### src/rtl/ifid_pkg.sv
// Shared IF/ID queue types: entry bundle and bubble constant.
// word_t is WORD_W bits; ifid_entry_t packs {pcplus4, instr, next_pc}.
package ifid_pkg;

   localparam int WORD_W = 32;

   typedef logic [WORD_W-1:0] word_t;

   typedef struct packed {
      word_t pcplus4;
      word_t instr;
      word_t next_pc;
   } ifid_entry_t;

   localparam ifid_entry_t IFID_BUBBLE = '0;

endpackage

### src/rtl/ifid_queue.sv
// DEPTH-entry circular IF/ID FIFO; bubble (all zero) on outputs when empty.
// Ports: CLK, nRST (sync, active low), flush, push/full + *_in,
// pop/empty + *_out, count. IFID_STATS_EN adds stall_cycles, flush_count.
module ifid_queue
   import ifid_pkg::*;
#(
   parameter int WORD_W = ifid_pkg::WORD_W,
   parameter int DEPTH  = 4,
   parameter int CNT_W  = $clog2(DEPTH) + 1
) (
   input  logic              CLK,
   input  logic              nRST,
   input  logic              flush,
   input  logic              push,
   output logic              full,
   input  logic [WORD_W-1:0] pcplus4_in,
   input  logic [WORD_W-1:0] instr_in,
   input  logic [WORD_W-1:0] next_pc_in,
   input  logic              pop,
   output logic              empty,
   output logic [WORD_W-1:0] pcplus4_out,
   output logic [WORD_W-1:0] instr_out,
   output logic [WORD_W-1:0] next_pc_out,
`ifdef IFID_STATS_EN
   output logic [31:0]       stall_cycles,
   output logic [31:0]       flush_count,
`endif
   output logic [CNT_W-1:0]  count
);

   localparam int PTR_W = CNT_W - 1;

   ifid_entry_t      mem [DEPTH];
   ifid_entry_t      head;
   logic [PTR_W-1:0] wr_ptr;
   logic [PTR_W-1:0] rd_ptr;
   logic [CNT_W-1:0] cnt;
   logic             do_push;
   logic             do_pop;

   // full/empty come from registered count only
   assign full    = (cnt == CNT_W'(DEPTH));
   assign empty   = (cnt == '0);
   assign do_push = push && !full;
   assign do_pop  = pop && !empty;
   assign count   = cnt;

   always_ff @(posedge CLK) begin
      if (!nRST || flush) begin
         wr_ptr <= '0;
         rd_ptr <= '0;
         cnt    <= '0;
         for (int i = 0; i < DEPTH; i++)
            mem[i] <= IFID_BUBBLE;
      end else begin
         if (do_push) begin
            mem[wr_ptr] <= '{pcplus4: pcplus4_in,
                             instr:   instr_in,
                             next_pc: next_pc_in};
            wr_ptr      <= wr_ptr + PTR_W'(1);
         end
         if (do_pop)
            rd_ptr <= rd_ptr + PTR_W'(1);
         unique case ({do_push, do_pop})
            2'b10:   cnt <= cnt + CNT_W'(1);
            2'b01:   cnt <= cnt - CNT_W'(1);
            default: cnt <= cnt;
         endcase
      end
   end

   // popped slots keep stale data, so gate the head when empty
   assign head        = empty ? IFID_BUBBLE : mem[rd_ptr];
   assign pcplus4_out = head.pcplus4;
   assign instr_out   = head.instr;
   assign next_pc_out = head.next_pc;

`ifdef IFID_STATS_EN
   logic [31:0] stall_q;
   logic [31:0] flush_q;

   always_ff @(posedge CLK) begin
      if (!nRST) begin
         stall_q <= '0;
         flush_q <= '0;
      end else begin
         if (push && full && stall_q != '1)
            stall_q <= stall_q + 32'd1;
         if (flush && flush_q != '1)
            flush_q <= flush_q + 32'd1;
      end
   end

   assign stall_cycles = stall_q;
   assign flush_count  = flush_q;
`endif

endmodule

### config.mk
export PLATFORM = asap7
export DESIGN_NAME = ifid_queue
export DESIGN_NICKNAME = d
export VERILOG_FILES = /design/src/rtl/ifid_pkg.sv /design/src/rtl/ifid_queue.sv
export SDC_FILE = /design/constraint.sdc
export NUM_CORES = 1
export LEC_CHECK = 0
export ABC_AREA = 1
export BUFFER_PORTS_ARGS = -buffer_cell BUFx2_ASAP7_75t_R
export CAP_MARGIN = 25
export CORE_ASPECT_RATIO = 1.4
export CORE_UTILIZATION = 33
export CORNER = TC
export CTS_BUF_LIST = BUFx8_ASAP7_75t_R
export DETAILED_ROUTE_END_ITERATION = 6
export SLEW_MARGIN = 20
export SYNTH_ARGS = -nofsm -noshare
export SYNTH_HDL_FRONTEND = slang
export SYNTH_SLANG_ARGS = --single-unit
export TNS_END_PERCENT = 30
### constraint.sdc
# times in ps, capacitances in fF
create_clock -name CLK -period 420 [get_ports CLK]
set_input_delay 42 -clock CLK [delete_from_list [all_inputs] [get_ports CLK]]
set_output_delay 42 -clock CLK [all_outputs]
set_load 5 [all_outputs]
# Word-level counts from Yosys, hierarchy flattened
# Memory sizes are Yosys's and may differ from the RTL's. A register that Yosys moved wholly into a read port is not among the register bits.
# Index checks and enable logic that the tools add are counted.
# totals
output_inout_bits,101
memories,1
reg_bits,7
elab_cells,32
in_bits,101
mem_bits_rw,384
# memory_table
memory,words,word_bits,read_ports,rd_ports_with_merged_regs,write_ports,line,text
mem,4,96,1,1,4,ifid_queue.sv:33,ifid_entry_t mem [DEPTH];
# op_classes
n_eq_ne,3
addsub,4
n_mux,12
n_reduce_logical,9
# ops
op,count
96-bit two-way mux,2
96-bit OR reduction,1
1-bit two-way mux,6
2-bit two-way mux,3
3-bit one-hot mux with 2 select lines,1
"2-bit by 1-bit adder with 2-bit output, second input constant",2
"3-bit by 1-bit adder with 3-bit output, second input constant",1
"3-bit == test, second input constant",1
1-bit zero test,3
3-bit zero test,1
"3-bit by 1-bit subtractor with 3-bit output, second input constant",1
"2-bit by 1-bit == test with 1-bit output, second input constant",1
"2-bit == test, second input constant",1
1-bit logical AND,2
2-bit nonzero test,1
1-bit logical OR,1

# Depth between registers and ports, before layout
# Gate-level depths: netlist (run 1).
# depth
word_depth,8
mapped_depth,10
depth_no_buf,7

# Worst setup path after synthesis (run 1)
# Ideal clock, no wire load.
# synth_path
path_kind,flip-flop to output port
from,reg cnt[2] (netlist: count[2])
to,out instr_out[13]
arrival_time_ps,265.4
n_path_buf,2
path_slack_ps,112.6
required_time_ps,378.0
stages_incl_launch_ff,6
cell_sequence,DFFHQNx1 INVx2 NOR2x1 BUFx2 BUFx2 AOI21x1
# synth_via
elab_chain_len,2
# synth_lines
item,line,text
start: declaration,ifid_queue.sv:37,logic [CNT_W-1:0] cnt;
start signal: assignment,ifid_queue.sv:65,2'b10: cnt <= cnt + CNT_W'(1);
start signal: assignment,ifid_queue.sv:66,2'b01: cnt <= cnt - CNT_W'(1);
start signal: assignment,ifid_queue.sv:67,default: cnt <= cnt;
3-bit zero test,ifid_queue.sv:43,assign empty = (cnt == '0);
96-bit two-way mux,ifid_queue.sv:73,assign head = empty ? IFID_BUBBLE : mem[rd_ptr];
end: declaration,ifid_queue.sv:22,"output logic [WORD_W-1:0] instr_out,"
# No other way between the ends.

==> impl_metrics.env, run 1 <==
export IMPL_fin_ws_ps=-1.18
export IMPL_cts_made_buffers=47
export IMPL_stdcell_count=2774
export IMPL_gp_congestion=0.538
export IMPL_tightest_slew_ps=235
export IMPL_io_buffers=201
export IMPL_synth_fp_nets=2282
export IMPL_synth_ff_type="DFFHQNx1"
export IMPL_vias=20600
export IMPL_cp_start_kind="flop"
export IMPL_fin_crit_ps=421
export IMPL_rows=125
export IMPL_max_freq_mhz=2370
export IMPL_slowest_delay_ps=73
export IMPL_grt_pass1_wl_um=10900
export IMPL_finalSetupTns_ps=-1.18
export IMPL_path_cells="BUFx6f -> BUFx8 -> AO21x1 -> AO21x1 -> AOI21x1 -> BUFx3"
export IMPL_max_cap_viol_count=0
export IMPL_p_leak_nw=302
export IMPL_synth_area_leaders="DFFHQNx1 42%, AO21x1 22%, AND3x1 9.3%"
export IMPL_mappedNetlistArea_sq_um=271
export IMPL_grt_pass1_vias=19500
export IMPL_path_max_fanout=70
export IMPL_maxSlewHeadroom_pct=26.4
export IMPL_dp_slack_ps=66.6
export IMPL_nFillCells=3971
export IMPL_reg2reg_from="count[1]"
export IMPL_fin_crit_sh_pct=100
export IMPL_cts_tree="done"
export IMPL_final_nets=2589
export IMPL_num_io_pins=202
export IMPL_hold_start="instr_in[20]"
export IMPL_h_tree_depth=2
export IMPL_status="finished, violations left"
export IMPL_yosys_register_bits=393
export IMPL_grt_use_total_pct=9.14
export IMPL_ir_drop_v=0.00237
export IMPL_first_iter_violations=392
export IMPL_routed_via_density=7.43
export IMPL_drt_wl_total_um=7290
export IMPL_violations="negative setup slack"
export IMPL_cts_buffer_depth=3
export IMPL_first_pass_iters=4
export IMPL_skew_ps=6.05
export IMPL_avgSynthCellArea_sq_um=0.124
export IMPL_slew_violations=0
export IMPL_yosysMostFrequentCell="AO21x1"
export IMPL_dp_cells=2480
export IMPL_cpMaxStageDelayCell="DFFHQNx3"
export IMPL_drive_gt1_share_pct=21.6
export IMPL_hpwl_um=3930
export IMPL_synth_seq_area_share_pct=42.4
export IMPL_synth_cells=2181
export IMPL_dieArea_sq_um=940
export IMPL_clk_latency_ps=88
export IMPL_power_w=0.00235
export IMPL_end_kind="primary output"
export IMPL_wl_per_cell_um=2.63
export IMPL_powerDensity_nw_per_um2=7550
export IMPL_hold_viol=0
export IMPL_grt_overflow_total=0
export IMPL_rsz0062_at_grt="true"
export IMPL_cp_common_cell="AO21x1"
export IMPL_arrival_ps=379
export IMPL_grt_start_max_net_pins=97
export IMPL_cts_root_buf="BUFx8"
export IMPL_start_util_pct=33.2
export IMPL_antenna_cells=0
export IMPL_yosys_top_cells_count="673 x AO21x1, 393 x DFFHQNx1, 298 x INVx1"
export IMPL_synth_largest_area_cell="DFFHQNx1"
export IMPL_syn_to_final_growth_pct=15.2
export IMPL_drc=0
export IMPL_yosys_warnings=1
export IMPL_setup_violations=1
export IMPL_synth_cell_types=22
export IMPL_yosysTopAreaCellShare_pct=42.4
export IMPL_die_h_um=35.9
export IMPL_utilization_pct=38.3
export IMPL_min_delay_path_class="primary input to flop"
export IMPL_crit_type="flop to primary output"
export IMPL_postRouteAntennaNets=0
export IMPL_required_ps=378
export IMPL_async_reset_ff_share_pct=0
export IMPL_die_w_um=26.2
export IMPL_cts_clk_slew_worst_paths_ps=15
export IMPL_fp_coreArea_sq_um=815
export IMPL_cts_num_sinks=393
logic make-up (layout without fill, tap and decap cells):
kind of cell	count (synthesis)	count (layout)	share of synthesized area, %
AO/OA/AOI/OAI	884	884	30.8
buffers and inverters	497	840	10.9
AND/OR/NAND/NOR	406	406	15.8
flip-flops	393	393	42.4
XOR/XNOR	1	1	0.0593
where the power goes:
part	internal, W	total, W	leakage, nW	switching (W)
logic	0.000107	0.000278	199	0.000171
clock network	0.000530	0.000938	16.1	0.000409
registers	0.00113	0.00114	86.5	0.00000765
total	0.00177	0.00235	302	0.000588
layout make-up:
class | instances | area [sq um] | share of cell area, %
multi-input combinational | 1291 | 126 | 40.6
clock buffer | 65 | 11.4 | 3.65
sequential | 393 | 115 | 36.8
tap | 250 | 7.29 | 2.34
clock inverter | 20 | 0.933 | 0.299
inverter | 301 | 13.4 | 4.28
timing repair buffer | 454 | 37.6 | 12.1
routing by layer:
metal | routed length, um | GRT usage (%) | vias to the layer above | share of wire [%]
M7 | 0 | 0 | - | 0
M6 | 0 | 0 | 0 | 0
M5 | 190 | 1.78 | 0 | 2.6
M4 | 661 | 2.02 | 162 | 9.1
M3 | 3640 | 19.5 | 1222 | 50
M2 | 2800 | 20.9 | 11300 | 38
M1 | - | - | 7966 | -
final timing paths:
path	end	slack, ps	cells past startpoint
min	mem[3][52]	8	4
max	next_pc_out[31]	-1	6
min reg2reg	mem[3][63]	51	1
max reg2reg	mem[3][33]	27	8
what timing repair did:
item / in CTS / in global routing
cloned: 1 / 2
hold endpoints to repair: 386 / 3
endpoints found under the setup margin: 76 / 94
hold buffers: 187 / 3
pin swaps: 26 / 28
setup buffers: 3 / 13
resized for setup: 27 / 27
cell usage in the layout (no fill, tap or decap), drive strengths merged:
cell,synthesis,routed
OA21,6,6
AND3,289,289
OAI21,102,102
DFFHQN,393,393
NAND2,2,2
NOR2,12,12
AND2,4,4
BUF,196,519
AOI21,103,103
XOR2,1,1
AO21,673,673
NAND3,98,98
INV,301,321
OR3,1,1
state kept, by name, summed over array words and instances, names as in the netlist, named ones only:
| name | cells |
|---|---|
| wr_ptr | 2 |
| rd_ptr | 2 |
| count | 3 |
| mem | 384 |
critical path: cells and delay by family, from the launching register on:
kind / cells / cell delay, ps
compound gates: 3 / 86
buf+inv: 3 / 87
flops: 1 / 73
stage by stage:
stage	hold slack (ps)	cell area (sq um)
6_report	7.60	312
3_3_place_gp	50.6	282
2_1_floorplan	49.4	271
4_1_cts	0.234	309
3_5_place_dp	51.1	282
5_1_grt	0.871	312
Power figures use the tool's default switching activity.
==> run 2: changes to the inputs <==
REMOVE_ABC_BUFFERS = 1   (was unset)
==> run 2 against run 1 <==
The run still ends with negative setup slack unresolved. Combinational power about the same. Largest cell class unchanged. Register-to-register slack got worse by 18 ps. First-iteration DRC count rose by 11%. Fmax is 0.27% higher.
==> impl_metrics.env, run 2 (synthesized netlist as in run 1, its figures left out) <==
export IMPL_utilization_pct=38.9
export IMPL_drt_wl_total_um=7330
export IMPL_largest_reg_flops=384
export IMPL_powerDensity_nw_per_um2=7430
export IMPL_first_iter_violations=435
export IMPL_dieArea_sq_um=940
export IMPL_clockPowerShare_pct=39.9
export IMPL_largest_register="mem"
export IMPL_p_int_w=0.00176
export IMPL_status="finished, violations left"
export IMPL_drive_gt1_share_pct=22.9
export IMPL_rows=125
export IMPL_grt_start_max_net_pins=193
export IMPL_drc=0
export IMPL_fin_crit_ps=420
export IMPL_grt_pass1_wl_um=10600
export IMPL_fp_coreArea_sq_um=815
export IMPL_syn_to_final_growth_pct=17.0
export IMPL_hold_viol=0
export IMPL_grt_use_total_pct=8.89
export IMPL_placed_area_sq_um=283
export IMPL_worstRegToRegCells=10
export IMPL_setup_violations=1
export IMPL_antenna_cells=0
export IMPL_arrival_ps=378
export IMPL_maxSlewHeadroom_pct=2.02
export IMPL_crit_type="flop to primary output"
export IMPL_cts_root_buf="BUFx8"
export IMPL_required_ps=378
export IMPL_final_nets=2600
export IMPL_grt_pass1_vias=19500
export IMPL_r2r_slack_ps=8
export IMPL_crit_end="instr_out[25]"
export IMPL_worstReg2RegEnd="mem[3][35]"
export IMPL_max_freq_mhz=2380
export IMPL_seqPwrFrac_pct=48.4
export IMPL_ir_drop_v=0.00220
export IMPL_tightest_slew_ps=314
export IMPL_cts_made_buffers=46
export IMPL_io_buffers=201
export IMPL_cts_buffer_depth=3
export IMPL_final_cell_mix="673 x AO21x1, 391 x DFFHQNx1, 377 x BUFx2"
export IMPL_skew_ps=5.99
export IMPL_power_w=0.00235
export IMPL_hpwl_um=3890
export IMPL_fin_crit_sh_pct=100
export IMPL_fin_ws_ps=-0.0322
export IMPL_cts_tree="done"
export IMPL_slew_violations=0
export IMPL_hold_start="pcplus4_in[1]"
export IMPL_finalSetupTns_ps=-0.0322
export IMPL_cts_clk_slew_worst_paths_ps=16
export IMPL_swShare_pct=25.1
export IMPL_fin_area_sq_um=317
export IMPL_postRouteAntennaNets=0
export IMPL_num_io_pins=202
export IMPL_max_cap_viol_count=0
export IMPL_path_max_fanout=56
export IMPL_layout_commonest_cell="AO21x1"
export IMPL_cp_start_kind="flop"
export IMPL_reg2reg_from="count[1]"
export IMPL_first_pass_iters=6
export IMPL_clk_latency_ps=89
export IMPL_rsz0062_at_grt="true"
export IMPL_whs_ps=5.05
export IMPL_end_kind="primary output"
export IMPL_p_leak_nw=311
export IMPL_grt_overflow_total=0
export IMPL_combinationalPowerShare_pct=11.7
export IMPL_die_w_um=26.2
export IMPL_p_switching_w=0.000590
export IMPL_cts_num_sinks=393
export IMPL_h_tree_depth=2
export IMPL_violations="negative setup slack"
export IMPL_cp_startpoint="count[1]"
export IMPL_start_util_pct=33.2
export IMPL_vias=21000
export IMPL_routed_via_density=7.53
export IMPL_min_delay_path_class="primary input to flop"
export IMPL_die_h_um=35.9
export IMPL_wl_per_cell_um=2.63
export IMPL_gp_congestion=0.535
run 2: changes by cell type in the layout (fill, tap and decap cells not counted), moves of 2 or more:
cell / change
BUFx2: +22
NAND3x1: -19
NAND3x2: +19
BUFx3: -14
INVx1: -8
INVx2: +4
BUFx24: +3
BUFx12f: +2
BUFx4f: -2
run 2: cell type report:
cell class,count,area (sq um)
Sequential cell,393,115
Fill cell,3893,498
Inverter,301,13.4
Clock inverter,17,0.889
Tap cell,250,7.29
Clock buffer,65,11.4
Multi-Input combinational cell,1291,129
Timing Repair Buffer,466,40.0
run 2: power by group through the flow:
stage          clock (W)  sequential [W]  combinational [W]
4_1_cts         0.000945         0.00114           0.000261
6_report        0.000939         0.00114           0.000276
5_1_grt         0.000985         0.00114           0.000287
3_5_place_dp           0         0.00117           0.000234
2_1_floorplan          0         0.00118           0.000155
3_3_place_gp           0         0.00117           0.000233
run 2: worst min-delay path by stage:
stage / endpoint / depth (start not counted)
after detailed placement: mem[3][84] / 1
after global routing: mem[3][65] / 4
after global placement: mem[3][25] / 1
final: mem[3][65] / 4
after CTS: mem[3][52] / 4
after floorplan: mem[3][0] / 1
run 2: routing by layer:
layer,global-route usage (%),up-vias,wire (um)
M7,0,-,0
M6,0,0,0
M5,1.83,0,205
M4,2.15,195,712
M3,18.9,1312,3660
M2,20.2,11500,2750
M1,-,7968,-
run 2: worst max-delay path, stage by stage, from the launching register on:
cell      delay, ps
DFFHQNx1         69
NAND2x2          23
BUFx6f           22
NOR2x2           14
BUFx24           33
AOI21x1          37
BUFx2            36
run 2: what timing repair did:
item,in CTS,in global routing
cloned,0,5
setup buffers,0,29
pin swaps,0,6
endpoints found under the hold margin,388,24
resized for setup,3,50
hold buffers,162,24
endpoints found under the setup margin,86,144
run 2: through the flow:
stage	setup WS, ps	cells
final	-0.0322	2783
after global placement	-55.9	2479
after CTS	-4.07	2724
after detailed placement	3.71	2480
after global routing	-10.3	2783
after floorplan	-1105	1985
==> run 3: changes to the inputs <==
PLACE_DENSITY = 0.49   (was unset)
==> run 3 against run 2 <==
The flow now finishes without violations. Design area down 3.0%. Clock-buffer cell count fell by 7. Clock power is 6.9% lower. Hold slack gained 1.6 ps. Flip-flop and latch count unchanged. Sequential power hardly changed. Core utilization down 1.2 points. Fmax increased by 3.9%. Combinational power is 3% lower. Register-to-register slack better by 61 ps. Critical path type unchanged. Largest cell class unchanged. Largest power group unchanged.
==> impl_metrics.env, run 3 (synthesized netlist as in run 1, its figures left out) <==
export IMPL_postRouteAntennaNets=0
export IMPL_clk_latency_ps=87
export IMPL_cts_made_buffers=47
export IMPL_slew_violations=0
export IMPL_grt_overflow_total=0
export IMPL_grt_pass1_vias=19400
export IMPL_layout_commonest_cell="AO21x1"
export IMPL_end_kind="primary output"
export IMPL_drt_wl_total_um=7250
export IMPL_hold_viol=0
export IMPL_fin_area_sq_um=307
export IMPL_grt_use_total_pct=9.17
export IMPL_reg2reg_from="count[1]"
export IMPL_use_m3_pct=19.8
export IMPL_cts_tree="done"
export IMPL_final_nets=2555
export IMPL_cpLargestDelayFamily="buffers and inverters"
export IMPL_vias=20100
export IMPL_fin_crit_ps=404
export IMPL_wl_m3_um=3640
export IMPL_wl_per_cell_um=2.65
export IMPL_path_buf_inv=3
export IMPL_final_cell_mix="673 x AO21x1, 391 x DFFHQNx1, 376 x BUFx2"
export IMPL_cp_start_kind="flop"
export IMPL_largest_reg_flops=384
export IMPL_maxSlewHeadroom_pct=43.0
export IMPL_required_ps=378
export IMPL_tightest_slew_ps=182
export IMPL_first_pass_iters=7
export IMPL_first_iter_violations=387
export IMPL_cts_buffer_depth=3
export IMPL_start_util_pct=33.2
export IMPL_die_w_um=26.2
export IMPL_ir_drop_v=0.00221
export IMPL_worstReg2RegEnd="mem[3][52]"
export IMPL_busiest_layer="M2"
export IMPL_max_freq_mhz=2470
export IMPL_grt_pass1_wl_um=10800
export IMPL_path_max_fanout=80
export IMPL_hold_path_cell_count=4
export IMPL_worst_hold_path_endpoint="mem[3][69]"
export IMPL_grt_start_max_net_pins=97
export IMPL_global_route_usage_m2_pct=20.7
export IMPL_finalSetupTns_ps=0
export IMPL_globalRoutem4Util_pct=2.13
export IMPL_max_cap_viol_count=0
export IMPL_num_io_pins=202
export IMPL_worstRegToRegCells=8
export IMPL_cpMaxStageDelayCell="DFFHQNx3"
export IMPL_arrival_ps=362
export IMPL_h_tree_depth=2
export IMPL_m4_length_um=561
export IMPL_r2r_slack_ps=69
export IMPL_syn_to_final_growth_pct=13.5
export IMPL_dieArea_sq_um=940
export IMPL_setup_violations=0
export IMPL_io_buffers=201
export IMPL_status="finished, final reports clean"
export IMPL_routed_via_density=7.37
export IMPL_crit_type="flop to primary output"
export IMPL_fp_coreArea_sq_um=815
export IMPL_cp_common_cell="AO21x1"
export IMPL_crit_cells=6
export IMPL_routedLengthm2_um=2870
export IMPL_skew_ps=5.72
export IMPL_powerDensity_nw_per_um2=7430
export IMPL_die_h_um=35.9
export IMPL_slowest_delay_ps=75
export IMPL_rows=125
export IMPL_gp_congestion=0.536
export IMPL_rsz0062_at_grt="false"
export IMPL_fin_crit_sh_pct=96.3
export IMPL_path_cells="INVx4 -> BUFx10 -> AO21x1 -> AO21x1 -> AOI21x1 -> BUFx2"
export IMPL_cts_root_buf="BUFx8"
export IMPL_largest_register="mem"
export IMPL_drc=0
export IMPL_nFillCells=4099
export IMPL_cts_clk_slew_worst_paths_ps=15
export IMPL_hpwl_um=3840
export IMPL_cts_num_sinks=393
export IMPL_drive_gt1_share_pct=20.2
export IMPL_placed_area_sq_um=281
export IMPL_hold_start="pcplus4_in[5]"
export IMPL_p_leak_nw=293
export IMPL_min_delay_path_class="primary input to flop"
export IMPL_antenna_cells=0
[run 3: what timing repair did]
action                                 in CTS  in global routing
endpoints found under the hold margin     389                  3
hold buffers                              176                  3
pin swaps                                   2                  7
setup endpoints to repair                  56                 58
resized for setup                           6                  5
cloned                                      1                  0
setup buffers                               4                  1
[run 3: where the power goes]
part           leakage [nW]  total, W  switching (W)  internal [W]
combinational           192  0.000268       0.000169     0.0000987
sequential             86.5   0.00114     0.00000752       0.00113
clock                  14.4  0.000874       0.000400      0.000474
[run 3: layer usage]
layer / share of wire [%] / vias to the layer above
M7: 0 / -
M6: 0 / 0
M5: 2.6 / 0
M4: 7.7 / 164
M3: 50 / 983
M2: 40 / 11100
M1: - / 7891
[run 3: through the flow]
step	hold slack [ps]	utilization, %	total power (W)	setup slack, ps	std cells
floorplan	49.6	-	0.00133	-1105	1985
global placement	50.7	34.5	0.00141	64.3	2468
CTS	0.111	37.5	0.00229	1.14	2727
finish	6.69	37.7	0.00228	15.6	2733
detailed placement	51.1	34.5	0.00141	62.9	2468
global route	0.157	37.7	0.00235	2.12	2733
[run 3: final cells by class]
cell class | count | area (sq um) | area share, %
tap | 250 | 7.29 | 2.37
sequential | 393 | 115 | 37.3
clock inverter | 20 | 0.904 | 0.294
timing repair buffer | 420 | 34.3 | 11.2
multi-input combinational | 1291 | 126 | 41.2
clock buffer | 58 | 10.1 | 3.30
inverter | 301 | 13.3 | 4.34
[run 3: worst max path at each step]
stage | start | to | slack [ps]
after detailed placement | count[2] | next_pc_out[29] | 63
after floorplan | flop | instr_out[0] | -1105
after global routing | flop | instr_out[4] | 2
after global placement | count[0] | mem[3][9] | 64
after CTS | flop | instr_out[16] | 1
final | flop | instr_out[4] | 16
[run 3: worst reg2reg max path: cells and delay by family, from the launching register on]
| family | cells | stage delay, ps |
|---|---|---|
| AND/OR/NAND/NOR | 4 | 159 |
| buffers and inverters | 2 | 74 |
| flip-flops | 1 | 64 |
| AO/OA/AOI/OAI | 2 | 47 |
